## config.mk

```make
export PLATFORM = asap7
export DESIGN_NAME = mc_ctrl_hs
export DESIGN_NICKNAME = d
export VERILOG_FILES = /design/src/rtl/mc_ctrl_pkg.sv /design/src/rtl/mc_wait_timer.sv /design/src/rtl/mc_ctrl_hs.sv
export SDC_FILE = /design/constraint.sdc
export NUM_CORES = 1
export LEC_CHECK = 0
export BUFFER_PORTS_ARGS = -buffer_cell BUFx2_ASAP7_75t_R
export CAP_MARGIN = 30
export CORE_MARGIN = 1
export CORE_UTILIZATION = 58
export CORNER = WC
export DETAILED_ROUTE_END_ITERATION = 10
export PLACE_DENSITY = 0.87
export RECOVER_POWER = 25
export SLEW_MARGIN = 40
export SYNTH_ARGS = -nofsm -noshare
export SYNTH_HDL_FRONTEND = slang
export SYNTH_HIERARCHICAL = 1
export SYNTH_MINIMUM_KEEP_SIZE = 0
export SYNTH_SLANG_ARGS = --single-unit
```

## constraint.sdc

```tcl
# times in ps, capacitances in fF
create_clock -name clk -period 1550 [get_ports clk]
set_clock_uncertainty 10 [all_clocks]
set_input_delay 0 -clock clk [delete_from_list [all_inputs] [get_ports clk]]
set_output_delay 0 -clock clk [all_outputs]
set_load 3 [all_outputs]
```

## src/rtl/mc_ctrl_pkg.sv

```systemverilog
// Shared encodings for the multicycle MIPS controller.
// Latency: n/a (constants and a pure helper function only).
// Backpressure: n/a.
package mc_ctrl_pkg;

    // FSM state encodings. The values are visible on the debug ports,
    // so they must not be renumbered.
    localparam logic [3:0] S_FETCH  = 4'd0;
    localparam logic [3:0] S_DECODE = 4'd1;
    localparam logic [3:0] S_MEMADR = 4'd2;
    localparam logic [3:0] S_MEMRD  = 4'd3;
    localparam logic [3:0] S_MEMWB  = 4'd4;
    localparam logic [3:0] S_MEMWR  = 4'd5;
    localparam logic [3:0] S_EXEC   = 4'd6;
    localparam logic [3:0] S_ALUWB  = 4'd7;
    localparam logic [3:0] S_BRANCH = 4'd8;
    localparam logic [3:0] S_JUMP   = 4'd9;
    localparam logic [3:0] S_ADDIEX = 4'd10;
    localparam logic [3:0] S_ADDIWB = 4'd11;
    localparam logic [3:0] S_FAULT  = 4'd15;

    // IR[31:26] opcodes handled by DECODE.
    localparam logic [5:0] OP_RTYPE = 6'b000000;
    localparam logic [5:0] OP_LW    = 6'b100011;
    localparam logic [5:0] OP_SW    = 6'b101011;
    localparam logic [5:0] OP_BEQ   = 6'b000100;
    localparam logic [5:0] OP_BNE   = 6'b000101;
    localparam logic [5:0] OP_ADDI  = 6'b001000;
    localparam logic [5:0] OP_J     = 6'b000010;

    // ALU operation select.
    localparam logic [1:0] ALUOP_ADD   = 2'b00;
    localparam logic [1:0] ALUOP_SUB   = 2'b01;
    localparam logic [1:0] ALUOP_FUNCT = 2'b10;

    // ALU B-operand select.
    localparam logic [1:0] SRCB_B       = 2'b00;
    localparam logic [1:0] SRCB_FOUR    = 2'b01;
    localparam logic [1:0] SRCB_IMM     = 2'b10;
    localparam logic [1:0] SRCB_IMM_SH2 = 2'b11;

    // PC source select.
    localparam logic [1:0] PCSRC_ALU    = 2'b00;
    localparam logic [1:0] PCSRC_ALUOUT = 2'b01;
    localparam logic [1:0] PCSRC_JUMP   = 2'b10;

    // States that own a memory access and may stall on mem_ready.
    function automatic logic is_mem_state(input logic [3:0] s);
        return (s == S_FETCH) || (s == S_MEMRD) || (s == S_MEMWR);
    endfunction

endpackage

```

## src/rtl/mc_wait_timer.sv

```systemverilog
// Counts consecutive memory wait cycles and flags when the timeout limit is reached.
// Latency: expired is a combinational compare of the registered count (same cycle).
// Backpressure: none; count advances only while wait_en is high, clear has priority.
//
// Ports: clk/rst_n, clear (state change), wait_en (stalled in a memory state),
//        expired (count equals MEM_TIMEOUT; never set when MEM_TIMEOUT is 0).
module mc_wait_timer #(
    parameter int MEM_TIMEOUT = 16,
    parameter int TMO_W       = 8
) (
    input  logic clk,
    input  logic rst_n,
    input  logic clear,
    input  logic wait_en,
    output logic expired
);

    logic [TMO_W-1:0] cnt;

    // Saturate rather than wrap so a disabled timeout never produces a
    // misleading small count after a very long stall.
    always_ff @(posedge clk or negedge rst_n) begin
        if (!rst_n) begin
            cnt <= '0;
        end else if (clear) begin
            cnt <= '0;
        end else if (wait_en && (cnt != '1)) begin
            cnt <= cnt + TMO_W'(1);
        end
    end

    assign expired = (MEM_TIMEOUT != 0) && (cnt == TMO_W'(MEM_TIMEOUT));

endmodule

```

## src/rtl/mc_ctrl_hs.sv

```systemverilog
// Multicycle MIPS control FSM with memory-ready handshake, wait timeout to sticky FAULT, bne/addi.
// Latency: one state per clock; controls are Moore-decoded from state (FETCH IR/PC load gated by mem_ready).
// Backpressure: FETCH/MEMRD/MEMWR hold while mem_ready=0; MEM_TIMEOUT consecutive waits -> FAULT until reset.
//
// Ports: opcode/zero/mem_ready in; datapath controls, pc_en, debug state/next_state,
//        illegal_op pulse, mem_fault. Optional MC_PERF_CNT_EN adds cycle_cnt/instr_cnt.
module mc_ctrl_hs
    import mc_ctrl_pkg::*;
#(
    parameter int MEM_TIMEOUT = 16,
    parameter int TMO_W       = 8
`ifdef MC_PERF_CNT_EN
    ,
    parameter int CNT_W       = 32
`endif
) (
    input  logic       clk,
    input  logic       rst_n,
    input  logic [5:0] opcode,
    input  logic       zero,
    input  logic       mem_ready,
    output logic       mem_read,
    output logic       mem_write,
    output logic       ir_write,
    output logic       iord,
    output logic       reg_write,
    output logic       reg_dst,
    output logic       mem_to_reg,
    output logic       alu_src_a,
    output logic [1:0] alu_src_b,
    output logic [1:0] alu_op,
    output logic [1:0] pc_source,
    output logic       pc_en,
    output logic [3:0] state,
    output logic [3:0] next_state,
    output logic       illegal_op,
    output logic       mem_fault
`ifdef MC_PERF_CNT_EN
    ,
    output logic [CNT_W-1:0] cycle_cnt,
    output logic [CNT_W-1:0] instr_cnt
`endif
);

    logic expired;
    logic pc_write;
    logic pc_write_cond;
    logic is_bne;
    logic mem_hold;

    mc_wait_timer #(
        .MEM_TIMEOUT (MEM_TIMEOUT),
        .TMO_W       (TMO_W)
    ) u_timer (
        .clk     (clk),
        .rst_n   (rst_n),
        .clear   (next_state != state),
        .wait_en (is_mem_state(state) && !mem_ready),
        .expired (expired)
    );

    always_ff @(posedge clk or negedge rst_n) begin
        if (!rst_n) begin
            state <= S_FETCH;
        end else begin
            state <= next_state;
        end
    end

    // Stalled memory state: stay put unless the wait budget is used up.
    // mem_ready is checked first at each use site so a late completion wins.
    assign mem_hold = !mem_ready && expired;

    always_comb begin
        next_state = S_FETCH;
        illegal_op = 1'b0;
        case (state)
            S_FETCH:  next_state = mem_ready ? S_DECODE : (mem_hold ? S_FAULT : S_FETCH);
            S_DECODE: begin
                case (opcode)
                    OP_RTYPE:       next_state = S_EXEC;
                    OP_LW, OP_SW:   next_state = S_MEMADR;
                    OP_BEQ, OP_BNE: next_state = S_BRANCH;
                    OP_ADDI:        next_state = S_ADDIEX;
                    OP_J:           next_state = S_JUMP;
                    default: begin
                        // PC was already advanced in FETCH, so dropping
                        // back to FETCH retires the word as a NOP.
                        next_state = S_FETCH;
                        illegal_op = 1'b1;
                    end
                endcase
            end
            S_MEMADR: next_state = (opcode == OP_SW) ? S_MEMWR : S_MEMRD;
            S_MEMRD:  next_state = mem_ready ? S_MEMWB : (mem_hold ? S_FAULT : S_MEMRD);
            S_MEMWR:  next_state = mem_ready ? S_FETCH : (mem_hold ? S_FAULT : S_MEMWR);
            S_EXEC:   next_state = S_ALUWB;
            S_ADDIEX: next_state = S_ADDIWB;
            S_FAULT:  next_state = S_FAULT;
            // MEMWB, ALUWB, ADDIWB, BRANCH, JUMP and unused codes 12-14.
            default:  next_state = S_FETCH;
        endcase
    end

    always_comb begin
        mem_read      = 1'b0;
        mem_write     = 1'b0;
        ir_write      = 1'b0;
        iord          = 1'b0;
        reg_write     = 1'b0;
        reg_dst       = 1'b0;
        mem_to_reg    = 1'b0;
        alu_src_a     = 1'b0;
        alu_src_b     = SRCB_B;
        alu_op        = ALUOP_ADD;
        pc_source     = PCSRC_ALU;
        pc_write      = 1'b0;
        pc_write_cond = 1'b0;
        case (state)
            S_FETCH: begin
                mem_read  = 1'b1;
                alu_src_b = SRCB_FOUR;
                // IR and PC only load on the cycle the fetch completes.
                ir_write  = mem_ready;
                pc_write  = mem_ready;
            end
            S_DECODE: alu_src_b = SRCB_IMM_SH2;
            S_MEMADR, S_ADDIEX: begin
                alu_src_a = 1'b1;
                alu_src_b = SRCB_IMM;
            end
            S_MEMRD: begin
                mem_read = 1'b1;
                iord     = 1'b1;
            end
            S_MEMWB: begin
                reg_write  = 1'b1;
                mem_to_reg = 1'b1;
            end
            S_MEMWR: begin
                mem_write = 1'b1;
                iord      = 1'b1;
            end
            S_EXEC: begin
                alu_src_a = 1'b1;
                alu_op    = ALUOP_FUNCT;
            end
            S_ALUWB: begin
                reg_write = 1'b1;
                reg_dst   = 1'b1;
            end
            S_ADDIWB: reg_write = 1'b1;
            S_BRANCH: begin
                alu_src_a     = 1'b1;
                alu_op        = ALUOP_SUB;
                pc_write_cond = 1'b1;
                pc_source     = PCSRC_ALUOUT;
            end
            S_JUMP: begin
                pc_write  = 1'b1;
                pc_source = PCSRC_JUMP;
            end
            default: ;
        endcase
    end

    // bne takes the branch when the ALU difference is non-zero.
    assign is_bne    = (opcode == OP_BNE);
    assign pc_en     = pc_write | (pc_write_cond & (zero ^ is_bne));
    assign mem_fault = (state == S_FAULT);

`ifdef MC_PERF_CNT_EN
    always_ff @(posedge clk or negedge rst_n) begin
        if (!rst_n) begin
            cycle_cnt <= '0;
            instr_cnt <= '0;
        end else begin
            if (state != S_FAULT) begin
                cycle_cnt <= cycle_cnt + CNT_W'(1);
            end
            // Covers normal retirement and the illegal-op DECODE->FETCH path.
            if ((next_state == S_FETCH) && (state != S_FETCH)) begin
                instr_cnt <= instr_cnt + CNT_W'(1);
            end
        end
    end
`endif

endmodule
```

; ---- Word-level counts from Yosys, hierarchy flattened
; Index checks and enable logic that the tools add are counted.
[totals]
register_bits = 12
input_bits = 10
word_cells = 70
[classes]
add_sub_neg = 1
eq_ne = 21
mux = 26
bitwise_logic = 3
n_reduce_logical = 17
[ops]
columns = operator, count
row1 = 4-bit case mux with 8 select lines, 1
row2 = 4-bit 2-to-1 mux, 6
row3 = "4-bit equality test, second input constant", 5
row4 = 4-bit case mux with 5 select lines, 1
row5 = "4-bit by 3-bit equality test with 1-bit output, second input constant", 4
row6 = 8-bit 2-to-1 mux, 2
row7 = "6-bit by 3-bit equality test with 1-bit output, second input constant", 2
row8 = "6-bit equality test, second input constant", 2
row9 = 1-bit 2-to-1 mux, 11
row10 = 2-bit OR reduction, 5
row11 = "8-bit by 1-bit adder with 8-bit output, second input constant", 1
row12 = "4-bit by 2-bit equality test with 1-bit output, second input constant", 2
row13 = "8-bit by 5-bit equality test with 1-bit output, second input constant", 1
row14 = "8-bit != test, second input constant", 1
row15 = 2-bit case mux with 2 select lines, 2
row16 = 7-bit OR reduction, 1
row17 = "6-bit by 2-bit equality test with 1-bit output, second input constant", 1
row18 = "6-bit by 4-bit equality test with 1-bit output, second input constant", 1
row19 = 6-bit zero test, 1
row20 = 2-bit case mux with 3 select lines, 1
row21 = "4-bit by 1-bit equality test with 1-bit output, second input constant", 1
row22 = 4-bit zero test, 1
row23 = 4-bit != test, 1
row24 = 4-bit OR reduction, 1
row25 = 10 further kinds, 13

; ---- Logic depth before layout (Yosys ltp)
; Gate-level depths: netlist of run 1.
[logic_depth]
depth_word = 7
ltp_mapped = 10
depth_no_buf = 10

; ---- Modules after synthesis
; Netlist of run 1, hierarchy kept.
[modules_own_cells]
columns = module, n_inst, cells_each, area_per_inst_um2
row1 = mc_ctrl_hs, 1, 110, 11.679
row2 = mc_wait_timer, 1, 43, 6.605

; ---- Worst setup path before layout of run 1
; Ideal clock, no wire load.
[synth_path]
kind = register to register
start = register u_timer.cnt[0]
end = register u_timer.cnt[2]
setup_ps = 33.3
arrival_ps = 536.2
t_required_ps = 1506.7
path_slack_ps = 970.6
path_stages_with_launch = 11
period_less_slack_ps = 579.4
cell_sequence = DFFASRHQNx1 -> AND4x2 -> AND5x1 -> OR2x2 -> AO32x1 -> AO21x2 -> OA21x2 -> OR4x2 -> INVx1 -> OA211x2 -> BUFx2
[synth_via]
elab_chain_cells = 7
word_cells_on_any_way = 16
[synth_lines]
columns = item, line
row1 = start: declaration, mc_wait_timer.sv:18  ; logic [TMO_W-1:0] cnt;
row2 = start signal: assignment, mc_wait_timer.sv:28  ; cnt <= cnt + TMO_W'(1);
row3 = 8-bit by 5-bit equality test with 1-bit output *, mc_wait_timer.sv:32  ; assign expired = (MEM_TIMEOUT != 0) && (cnt == TMO_W'(MEM_TIMEOUT));
row4 = via expired, mc_ctrl_hs.sv:45  ; logic expired;
row5 = 1-bit logical AND *, mc_ctrl_hs.sv:72  ; assign mem_hold = !mem_ready && expired;
row6 = "4-bit 2-to-1 mux, on equally long branches (2 in series)", "mc_ctrl_hs.sv:78, mc_ctrl_hs.sv:95, mc_ctrl_hs.sv:96"
row7 = 4-bit case mux with 8 select lines *, mc_ctrl_hs.sv:77  ; case (state)
row8 = 4-bit != test *, mc_ctrl_hs.sv:57  ; .clear (next_state != state),
row9 = 8-bit 2-to-1 mux / 2-bit nonzero test (equally long branches), --
; Mark *: on every way through the listed nets, which the timed path passes. The rest lies on a longest branch. The select of a mux whose other input is x is not followed.
; A chain may end at the register's enable or synchronous reset.

; ---- Worst setup path after layout of run 1
[layout_path]
start = register u_timer.cnt[5]
end = register u_timer.cnt[0]
; Same word-level chain as after synthesis.

==> qor.csv, run 1 <==
metric;value;unit
Slowest cell on crit path;DFFASRHQNx1;
number of remaining DRC errors;0;
Iteration-0 DRC Markers;36;
most frequent cells in the layout;BUFx2, AND3x1, INVx1;
clock root buffer;BUFx2;
number of search-and-repair iterations in the first detailed-routing pass;3;
Rel. slew slack;56.6;%
Tightest Pin Transition;139;ps
Critical Path Max Stage Delay;118;ps
top fanout value on the critical path;6;
Cell Area, Synth;18.3;um^2
RD Place Congestion;0.518;
non-filler instance count after layout;239;
nature of the critical path startpoint;flip-flop;
destination of the worst register-to-register timing path;u_timer/cnt[0];
P&R area growth vs syn;23.4;%
total core area;30.0;um^2
Worst Setup End Kind;flip-flop;
fmax;1.60;GHz
clock latency of the later-clocked register in the worst-skew pair;60;ps
fin worst setup slack;923;ps
summed negative setup slack over all endpoints;0;ps
number of buffers between clock root and the deepest sink;2;
starting density of the core;60.9;%
horizontal die dimension;7.61;um
final hold violation count;0;
placed cells;231;
number of synthesized register bits;12;
number of I/O pins;35;
count of antenna diodes in the layout;0;
leading cell type in the layout, fill and taps excluded;BUFx2;
Place WS;931;ps
endpoint of the worst hold path;state[2];
post-CTS setup buffers;0;
via count of the first global-routing pass;1496;
Die Footprint;58.0;um^2
startpoint of the most critical register-to-register path;u_timer/cnt[5];
crit-path cells;AND4x2, AND5x1, OR2x2, AO32x1, AO21x2, NOR3x1, OR4x2, INVx1, OA21x2, OA21x2;
clock tree from TritonCTS;built;
overflow left after global routing;0;
total wire length after detailed routing;376;um
clock period minus final worst setup slack;627;ps
number of maximum-capacitance constraint violations;0;
most numerous cell on the critical path;OA21x2;
global router's overall resource usage;8.15;%
standard-cell rows;20;
Cell Pwr Density;2350;nW/um^2
Hold Crit Class;in2reg;
# port buffers;34;
Overall Power;53.2;uW
via total after detailed routing;1597;
layout net count;210;
share of the yosys chip area belonging to registers;24.9;%
number of cells on the worst hold path;4;
global-route wire length before repair;636;um
max-slew violation count;0;
end-of-flow core utilization;75.1;%
reg2reg path depth;10;
clock tree sinks;12;
Worst-path clk slew;32;ps
critical setup path kind;reg2reg;
final critical-path share of the clock period;40.4;%
antenna-violating nets left;0;
Worst Hold Launch;opcode[3];
half-perimeter wire length after placement;309;um
setup slack of the most critical reg-to-reg path;923;ps
unique cell type count in the Yosys netlist;36;
result of the run;finished, final reports clean;
fraction of synthesis flops using an asynchronous set or reset pin;100;%
final setup violation count;0;
required arrival time at the worst endpoint;1570;ps
average cell area after synthesis;0.119;um^2
Avg WL per Cell;1.57;um
area taken by flip-flops and latches;4.55;um^2
Fill cells;158;
detail-routed via count per cell;6.68;
CTS Buf Count;3;
synthesized instance count;153;
number of synthesis warnings;33;
largest net degree at the start of global routing;22;
commonest register cell after synthesis;DFFASRHQNx1;
unrepaired setup endpoints after global routing;no;
floorplan die height;7.61;um
data arrival at the endpoint of the critical path;647;ps
number of levels the H-tree was split into;1;
leakage component of the power;273;nW
multi-input logic area;11.8;um^2
layout cell share with drive strength beyond 1;41.2;%
VDD IR-drop max;0.00190;V
[report_power, final]
group          switching [mW]  leakage (nW)  internal [mW]  total, mW
Clock                 0.00217          6.13        0.00323    0.00540
Combinational          0.0215           244         0.0175     0.0392
Sequential            0.00168          22.6        0.00682    0.00852
[Yosys cell counts, drive strengths merged, types with 2 or more instances]
library cell	count	share of area (%)
AOI211	3	2.9
DFFASRHQN	12	25
AOI221	2	2.2
NOR2	10	4.8
OR3	6	2.9
OA211	5	3.2
XNOR2	3	2.8
AOI21	3	1.9
NOR3	2	1.8
OA21	8	4.5
AND5	2	2.2
OR4	6	3.6
AND4	9	5.3
TIEHI	2	0.48
OR5	2	1.3
NAND2	7	3.3
AO32	2	1.3
AND2	5	2.7
INV	18	4.7
BUF	12	5.7
AND3	17	8.1
AO21	10	4.9
OR2	3	1.4
XOR2	2	1.8
[worst max path at each step]
stage                    from             end  slack [ps]  depth (start not counted)
2_1_floorplan  u_timer/cnt[0]  u_timer/cnt[2]         971                         10
3_3_place_gp         state[3]  u_timer/cnt[0]         922                          8
3_5_place_dp         state[0]  u_timer/cnt[0]         931                         10
4_1_cts        u_timer/cnt[5]  u_timer/cnt[0]         927                         10
5_1_grt              state[0]  u_timer/cnt[0]         909                         10
6_report       u_timer/cnt[5]  u_timer/cnt[0]         923                         10
[sequential cells by signal, summed over array words and instances (netlist names)]
signal	count
state	4
u_timer/cnt	8
[through the flow]
stage	instance area, um^2	hold slack [ps]
floorplan	18.7	-38.2
global placement	21.5	1.27
detailed placement	21.9	1.31
CTS	22.6	3.69
global route	22.6	5.71
finish	22.6	4.99
[layer usage]
metal / routed length, um / vias up / GRT usage, %
M1: - / 622 / -
M2: 124 / 844 / 17.8
M3: 198 / 104 / 17.3
M4: 38 / 27 / 2.61
M5: 14 / 0 / 1.88
M6: 0 / 0 / 0
M7: 0 / - / 0
[cell type report]
type                    count  share of cell area [%]
multi-input cells         109                    52.1
flip-flops and latches     12                    20.2
repair buffers             44                    14.7
well taps                  40                    5.17
inverters                  18                    3.81
tie cells                  12                    2.33
clock buffers               4                    1.74
[cells by family after synthesis]
logic type / count (synthesis) / synth area share (%)
AOI/OAI and AO/OA: 35 / 22.3
DFF: 12 / 24.9
and+or+nand+nor: 69 / 37.4
buffers and inverters: 30 / 10.4
xor gates and xnor gates: 5 / 4.55
other: 2 / 0.478
[repair_timing]
action                    in CTS  in global routing
hold buffers                   4                  0
gates resized for setup        0                  0
hold endpoints to repair      12                  0
[critical path, delay by kind of cell (launching register included)]
kind / cells / cell delay, ps
flops: 1 / 118
simple gates: 5 / 277
compound gates: 4 / 149
buf+inv: 1 / 43
(Power assumes the default switching activity.)
==> inputs of run 2 (changes only) <==
--- a/config.mk
+++ b/config.mk
@@ -8,10 +8,10 @@
 export BUFFER_PORTS_ARGS = -buffer_cell BUFx2_ASAP7_75t_R
 export CAP_MARGIN = 30
 export CORE_MARGIN = 1
-export CORE_UTILIZATION = 58
+export CORE_UTILIZATION = 49
 export CORNER = WC
 export DETAILED_ROUTE_END_ITERATION = 10
-export PLACE_DENSITY = 0.87
+export PLACE_DENSITY = 0.79
 export RECOVER_POWER = 25
 export SLEW_MARGIN = 40
 export SYNTH_ARGS = -nofsm -noshare
==> constraint.sdc (replaced) <==
# times in ps, capacitances in fF
create_clock -name clk -period 540 [get_ports clk]
set_clock_uncertainty 10 [all_clocks]
set_input_delay 0 -clock clk [delete_from_list [all_inputs] [get_ports clk]]
set_output_delay 0 -clock clk [all_outputs]
set_load 3 [all_outputs]
==> run 2 against run 1 <==
Effect of this change: final cell count rose by 9.6%; via count rose by 4.7%; die area grew 13%; non-clock buffer count up 20; combinational power grew to 3.3 times the previous value; wire length up 9.8%; cell area rose by 7.4%; largest cell class unchanged; largest power group unchanged.
==> qor.csv, run 2 (synthesis gave the netlist of run 1 again) <==
metric;value;unit;change
result of the run;finished, final reports clean;;unchanged
Iteration-0 DRC Markers;28;;was 36
layout cell share with drive strength beyond 1;47.2;%;was 41.2%
top fanout value on the critical path;3;;was 6
overflow left after global routing;0;;unchanged
Cell Pwr Density;6700;nW/um^2;was 2350 nW/um^2
summed negative setup slack over all endpoints;0;ps;unchanged
critical setup path kind;reg2reg;;unchanged
number of I/O pins;35;;unchanged
fin worst setup slack;7.66;ps;was 923 ps
part of the power in registers;13.8;%;was 16.0%
Overall Power;162;uW;was 53.2 uW
unrepaired setup endpoints after global routing;yes;;was no
M3 routed wirelength;213;um;was 198 um
P_int;84.7;uW;was 27.5 uW
number of maximum-capacitance constraint violations;0;;unchanged
P&R area growth vs syn;32.5;%;was 23.4%
endpoint of the worst hold path;state[2];;unchanged
number of search-and-repair iterations in the first detailed-routing pass;2;;was 3
number of remaining DRC errors;0;;unchanged
Worst-path clk slew;33;ps;was 32 ps
leading cell type in the layout, fill and taps excluded;BUFx2;;unchanged
leakage component of the power;299;nW;was 273 nW
switching part of the total;47.7;%;about the same
number of flip-flops under the largest register name;8;;unchanged
count of antenna diodes in the layout;0;;unchanged
Die Footprint;65.7;um^2;was 58.0 um^2
most frequent cells in the layout;BUFx2, AND3x1, INVx1;;unchanged
largest net degree at the start of global routing;16;;was 22
via count of the first global-routing pass;1578;;was 1496
total length of routed M4 wires;35;um;was 38 um
standard-cell rows;22;;was 20
non-filler instance count after layout;262;;was 239
clock tree sinks;12;;unchanged
Largest regs;u_timer/cnt: 8 flops, state: 4 flops;;unchanged
number of buffers between clock root and the deepest sink;2;;unchanged
clock share of power;6.6;%;was 10.2%
startpoint of the most critical register-to-register path;u_timer/cnt[6];;was u_timer/cnt[5]
Tightest Pin Transition;83.6;ps;was 139 ps
global router's overall resource usage;7.88;%;was 8.15%
nature of the critical path startpoint;flip-flop;;unchanged
horizontal die dimension;8.11;um;was 7.61 um
floorplan die height;8.11;um;was 7.61 um
VDD IR-drop max;0.00208;V;was 0.00190 V
destination of the worst register-to-register timing path;u_timer/cnt[0];;unchanged
number of cells on the worst hold path;4;;unchanged
CTS Buf Count;3;;unchanged
data arrival at the endpoint of the critical path;555;ps;was 647 ps
layout net count;230;;was 210
placed cells;250;;was 231
post-placement cell area;23.3;um^2;was 21.9 um^2
clock period minus final worst setup slack;532;ps;was 627 ps
global-route wire length before repair;680;um;was 636 um
RD Place Congestion;0.505;;was 0.518
end-of-flow core utilization;67.5;%;was 75.1%
clock root buffer;BUFx2;;unchanged
detail-routed via count per cell;6.38;;was 6.68
setup slack of the most critical reg-to-reg path;8;ps;was 923 ps
final critical-path share of the clock period;98.6;%;was 40.4%
required arrival time at the worst endpoint;563;ps;was 1570 ps
Hold Crit Class;in2reg;;unchanged
Rel. slew slack;73.9;%;was 56.6%
antenna-violating nets left;0;;unchanged
# port buffers;34;;unchanged
final hold slack;8.23;ps;was 4.99 ps
Worst Hold Launch;opcode[3];;unchanged
Psw;77.4;uW;was 25.4 uW
number of levels the H-tree was split into;1;;unchanged
total wire length after detailed routing;413;um;was 376 um
total core area;35.9;um^2;was 30.0 um^2
Worst Setup End Kind;flip-flop;;unchanged
Place WS;5.27;ps;was 931 ps
final hold violation count;0;;unchanged
Avg WL per Cell;1.58;um;was 1.57 um
Biggest register;u_timer/cnt;;unchanged
clock tree from TritonCTS;built;;unchanged
half-perimeter wire length after placement;338;um;was 309 um
post-route cell area;24.2;um^2;was 22.6 um^2
relative contribution of combinational cells to total power;79.6;%;was 73.8%
clock latency of the later-clocked register in the worst-skew pair;60;ps;about the same
wire length on M2;143;um;was 124 um
max-slew violation count;0;;unchanged
fmax;1.88;GHz;was 1.60 GHz
via total after detailed routing;1672;;was 1597
reg2reg path depth;10;;unchanged
starting density of the core;50.9;%;was 60.9%
final setup violation count;0;;unchanged
## run 2: cell types whose count changed in the layout (fill, tap and decap cells not counted)
cell    change
AND5x2      +1
INVx3       +1
BUFx3       -1
BUFx6f      +1
BUFx8       -1
BUFx2      +20
INVx1       -1
AND5x1      -1
## run 2: final cells by class
type                            instances  area, um^2
Multi-Input combinational cell        109        11.9
Fill cell                             199        11.7
Timing Repair Buffer                   64        4.84
Sequential cell                        12        4.55
Tap cell                               44        1.28
Inverter                               18       0.889
Tie cell                               12       0.525
Clock buffer                            3       0.219
## run 2: metal layers
layer	share of wire [%]	up-vias	global-route usage, %
M7	0	-	0
M6	0	0	0
M5	5.1	0	2.36
M4	8.5	29	2.31
M3	52	107	17.5
M2	35	874	15.9
M1	-	662	-
## run 2: how the worst max path moves through the flow
stage | startpoint | endpoint | slack [ps] | cells past startpoint
finish | u_timer/cnt[6] | u_timer/cnt[0] | 8 | 10
global placement | u_timer/cnt[0] | u_timer/cnt[0] | 13 | 10
global route | u_timer/cnt[6] | u_timer/cnt[0] | -2 | 10
CTS | u_timer/cnt[6] | u_timer/cnt[0] | 0.2 | 10
floorplan | u_timer/cnt[0] | u_timer/cnt[2] | -26 | 10
detailed placement | state[3] | u_timer/cnt[0] | 5 | 9
## run 2: critical path: stages, from the launching register on
cell         delay, ps
DFFASRHQNx1         91
AND4x2              56
AND5x2              62
OR2x2               32
AO32x1              34
AO21x2              37
NOR3x1              23
OR4x2               78
INVx3               18
OA21x2              32
OA21x2              31
## run 2: power by group through the flow
| stage | logic (mW) | clock network, mW | registers, mW |
|---|---|---|---|
| floorplan | 0.0918 | 0 | 0.0247 |
| global placement | 0.121 | 0 | 0.0229 |
| detailed placement | 0.123 | 0 | 0.0229 |
| CTS | 0.124 | 0.0108 | 0.0226 |
| global route | 0.135 | 0.0117 | 0.0227 |
| finish | 0.129 | 0.0107 | 0.0224 |
## run 2: repair_timing
action                                  4_1_cts  5_1_grt
resized for setup                             0        1
endpoints found under the hold margin        12        0
setup buffers                                 0        5
endpoints found under the setup margin        0        2
hold buffers                                  4        0
==> inputs of run 3 (changes only) <==
--- a/config.mk
+++ b/config.mk
@@ -7,11 +7,13 @@
 export LEC_CHECK = 0
 export BUFFER_PORTS_ARGS = -buffer_cell BUFx2_ASAP7_75t_R
 export CAP_MARGIN = 30
+export CELL_PAD_IN_SITES_DETAIL_PLACEMENT = 0
+export CELL_PAD_IN_SITES_GLOBAL_PLACEMENT = 1
 export CORE_MARGIN = 1
-export CORE_UTILIZATION = 49
+export CORE_UTILIZATION = 45
 export CORNER = WC
 export DETAILED_ROUTE_END_ITERATION = 10
-export PLACE_DENSITY = 0.79
+export PLACE_DENSITY = 0.88
 export RECOVER_POWER = 25
 export SLEW_MARGIN = 40
 export SYNTH_ARGS = -nofsm -noshare
==> constraint.sdc (replaced) <==
# times in ps, capacitances in fF
create_clock -name clk -period 670 [get_ports clk]
set_clock_uncertainty 10 [all_clocks]
set_input_delay 0 -clock clk [delete_from_list [all_inputs] [get_ports clk]]
set_output_delay 0 -clock clk [all_outputs]
set_load 3 [all_outputs]
==> run 3 against run 2 <==
Effect of this change: clock power increased by 20%; first-iteration DRC count grew 11%; hold slack worse by 2.0 ps; flip-flop and latch count stayed put; combinational power fell by 31%; core utilization is 9.8 points lower; final cell count is 6.5% lower; maximum frequency decreased by 13%; sequential share of layout area up 1.3 points; worst setup slack better by 51 ps.
==> qor.csv, run 3 (synthesis gave the netlist of run 1 again) <==
metric;value;unit;change
Worst Hold Launch;opcode[3];;unchanged
crit-path cells;AND4x2, AND5x1, OR2x2, AO32x1, AO21x2, NOR3x1, OR4x2, INVx1, OA21x2, OA21x2;;was AND4x2, AND5x2, OR2x2, AO32x1, AO21x2, NOR3x1, OR4x2, INVx3, OA21x2, OA21x2
global-route wire length before repair;654;um;was 680 um
fmax;1.64;GHz;was 1.88 GHz
nature of the critical path startpoint;flip-flop;;unchanged
layout cell share with drive strength beyond 1;41.2;%;was 47.2%
Biggest register;u_timer/cnt;;unchanged
required arrival time at the worst endpoint;696;ps;was 563 ps
Critical Path Max Stage Delay;117;ps;was 91 ps
destination of the worst register-to-register timing path;u_timer/cnt[0];;unchanged
clock latency of the later-clocked register in the worst-skew pair;60;ps;about the same
leading cell type in the layout, fill and taps excluded;BUFx2;;unchanged
number of buffers between clock root and the deepest sink;2;;unchanged
horizontal die dimension;8.37;um;was 8.11 um
via total after detailed routing;1544;;was 1672
Rel. slew slack;64.2;%;was 73.9%
final hold slack;6.24;ps;was 8.23 ps
fin worst setup slack;58.5;ps;was 7.66 ps
number of levels the H-tree was split into;1;;unchanged
reg2reg path depth;10;;unchanged
clock period minus final worst setup slack;612;ps;was 532 ps
overflow left after global routing;0;;unchanged
antenna-violating nets left;0;;unchanged
leakage component of the power;268;nW;was 299 nW
count of antenna diodes in the layout;0;;unchanged
data arrival at the endpoint of the critical path;637;ps;was 555 ps
post-CTS setup buffers;0;;unchanged
global router's overall resource usage;7.22;%;was 7.88%
detail-routed via count per cell;6.30;;was 6.38
largest net degree at the start of global routing;21;;was 16
most frequent cells in the layout;BUFx2, AND3x1, INVx1;;unchanged
number of I/O pins;35;;unchanged
number of search-and-repair iterations in the first detailed-routing pass;2;;unchanged
number of maximum-capacitance constraint violations;0;;unchanged
Place WS;63.9;ps;was 5.27 ps
via count of the first global-routing pass;1456;;was 1578
# port buffers;34;;unchanged
clock tree sinks;12;;unchanged
Overall Power;122;uW;was 162 uW
# resized after CTS;0;;unchanged
P&R area growth vs syn;23.8;%;was 32.5%
CTS hold repair buffers;4;;unchanged
final critical-path share of the clock period;91.3;%;was 98.6%
Avg WL per Cell;1.58;um;about the same
final setup violation count;0;;unchanged
unrepaired setup endpoints after global routing;no;;was yes
layout net count;210;;was 230
RD Place Congestion;0.572;;was 0.505
Cell Pwr Density;5400;nW/um^2;was 6700 nW/um^2
CTS Buf Count;3;;unchanged
standard-cell rows;23;;was 22
clock root buffer;BUFx2;;unchanged
VDD IR-drop max;0.00171;V;was 0.00208 V
Slowest cell on crit path;DFFASRHQNx1;;unchanged
number of cells on the worst hold path;4;;unchanged
floorplan die height;8.37;um;was 8.11 um
critical setup path kind;reg2reg;;unchanged
total wire length after detailed routing;388;um;was 413 um
Worst-path clk slew;33;ps;about the same
Tightest Pin Transition;115;ps;was 83.6 ps
Hold Crit Class;in2reg;;unchanged
setup slack of the most critical reg-to-reg path;58;ps;was 8 ps
Iteration-0 DRC Markers;31;;was 28
half-perimeter wire length after placement;306;um;was 338 um
max-slew violation count;0;;unchanged
number of remaining DRC errors;0;;unchanged
end-of-flow core utilization;57.7;%;was 67.5%
Worst Setup End Kind;flip-flop;;unchanged
starting density of the core;46.6;%;was 50.9%
Die Footprint;70.1;um^2;was 65.7 um^2
total core area;39.2;um^2;was 35.9 um^2
summed negative setup slack over all endpoints;0;ps;unchanged
result of the run;finished, final reports clean;;unchanged
endpoint of the worst hold path;state[2];;unchanged
most numerous cell on the critical path;OA21x2;;unchanged
Largest regs;u_timer/cnt: 8 flops, state: 4 flops;;unchanged
clock tree from TritonCTS;built;;unchanged
final hold violation count;0;;unchanged
startpoint of the most critical register-to-register path;u_timer/cnt[5];;was u_timer/cnt[6]
number of flip-flops under the largest register name;8;;unchanged
top fanout value on the critical path;6;;was 3
-- run 3: changes by cell type in the layout (fill, tap and decap cells not counted) --
| cell | delta |
|---|---|
| BUFx8 | +1 |
| BUFx6f | -2 |
| AND5x2 | -1 |
| BUFx2 | -16 |
| INVx3 | -1 |
| AND5x1 | +1 |
| BUFx3 | -2 |
| INVx1 | +1 |
-- run 3: routing by layer --
layer	wire, um	up-vias	global-route usage (%)	part of all wire, %
M6	0	0	0	0
M4	32	19	2.42	8.2
M1	-	623	-	-
M7	0	-	0	0
M2	143	821	16.7	37
M5	15	0	1.84	3.9
M3	195	81	14.2	50
-- run 3: how the worst max path moves through the flow --
stage | startpoint | endpoint | slack (ps) | cells past startpoint
6_report | u_timer/cnt[5] | u_timer/cnt[0] | 58 | 10
5_1_grt | state[0] | u_timer/cnt[0] | 44 | 9
4_1_cts | u_timer/cnt[5] | u_timer/cnt[0] | 62 | 10
3_5_place_dp | u_timer/cnt[5] | u_timer/cnt[0] | 64 | 10
3_3_place_gp | u_timer/cnt[0] | u_timer/cnt[0] | 69 | 10
2_1_floorplan | u_timer/cnt[0] | u_timer/cnt[2] | 91 | 10
-- run 3: layout make-up --
type                            instances  area, um^2
Tie cell                               12       0.525
Inverter                               18       0.860
Tap cell                               46        1.34
Multi-Input combinational cell        109        11.8
Sequential cell                        12        4.55
Fill cell                             237        16.6
Clock buffer                            4       0.394
Timing Repair Buffer                   44        3.21
-- run 3: through the flow --
step	std cells	instance area [um^2]
after CTS	245	22.6
after floorplan	163	18.7
after global routing	245	22.6
final	245	22.6
after global placement	237	21.9
after detailed placement	237	21.9
-- run 3: power breakdown --
group          switching [mW]  leakage [nW]  internal, mW  total [mW]
Combinational          0.0487           239        0.0396      0.0885
Clock                 0.00530          6.13       0.00748      0.0128
Sequential            0.00498          22.6        0.0158      0.0208
Total                  0.0590           268        0.0628       0.122
-- run 3: worst max-delay path: cells and delay by family (launching register included) --
family                 cells  cell delay (ps)
AO/OA/AOI/OAI              4              146
buffers and inverters      1               42
flip-flops                 1              117
AND/OR/NAND/NOR            5              271
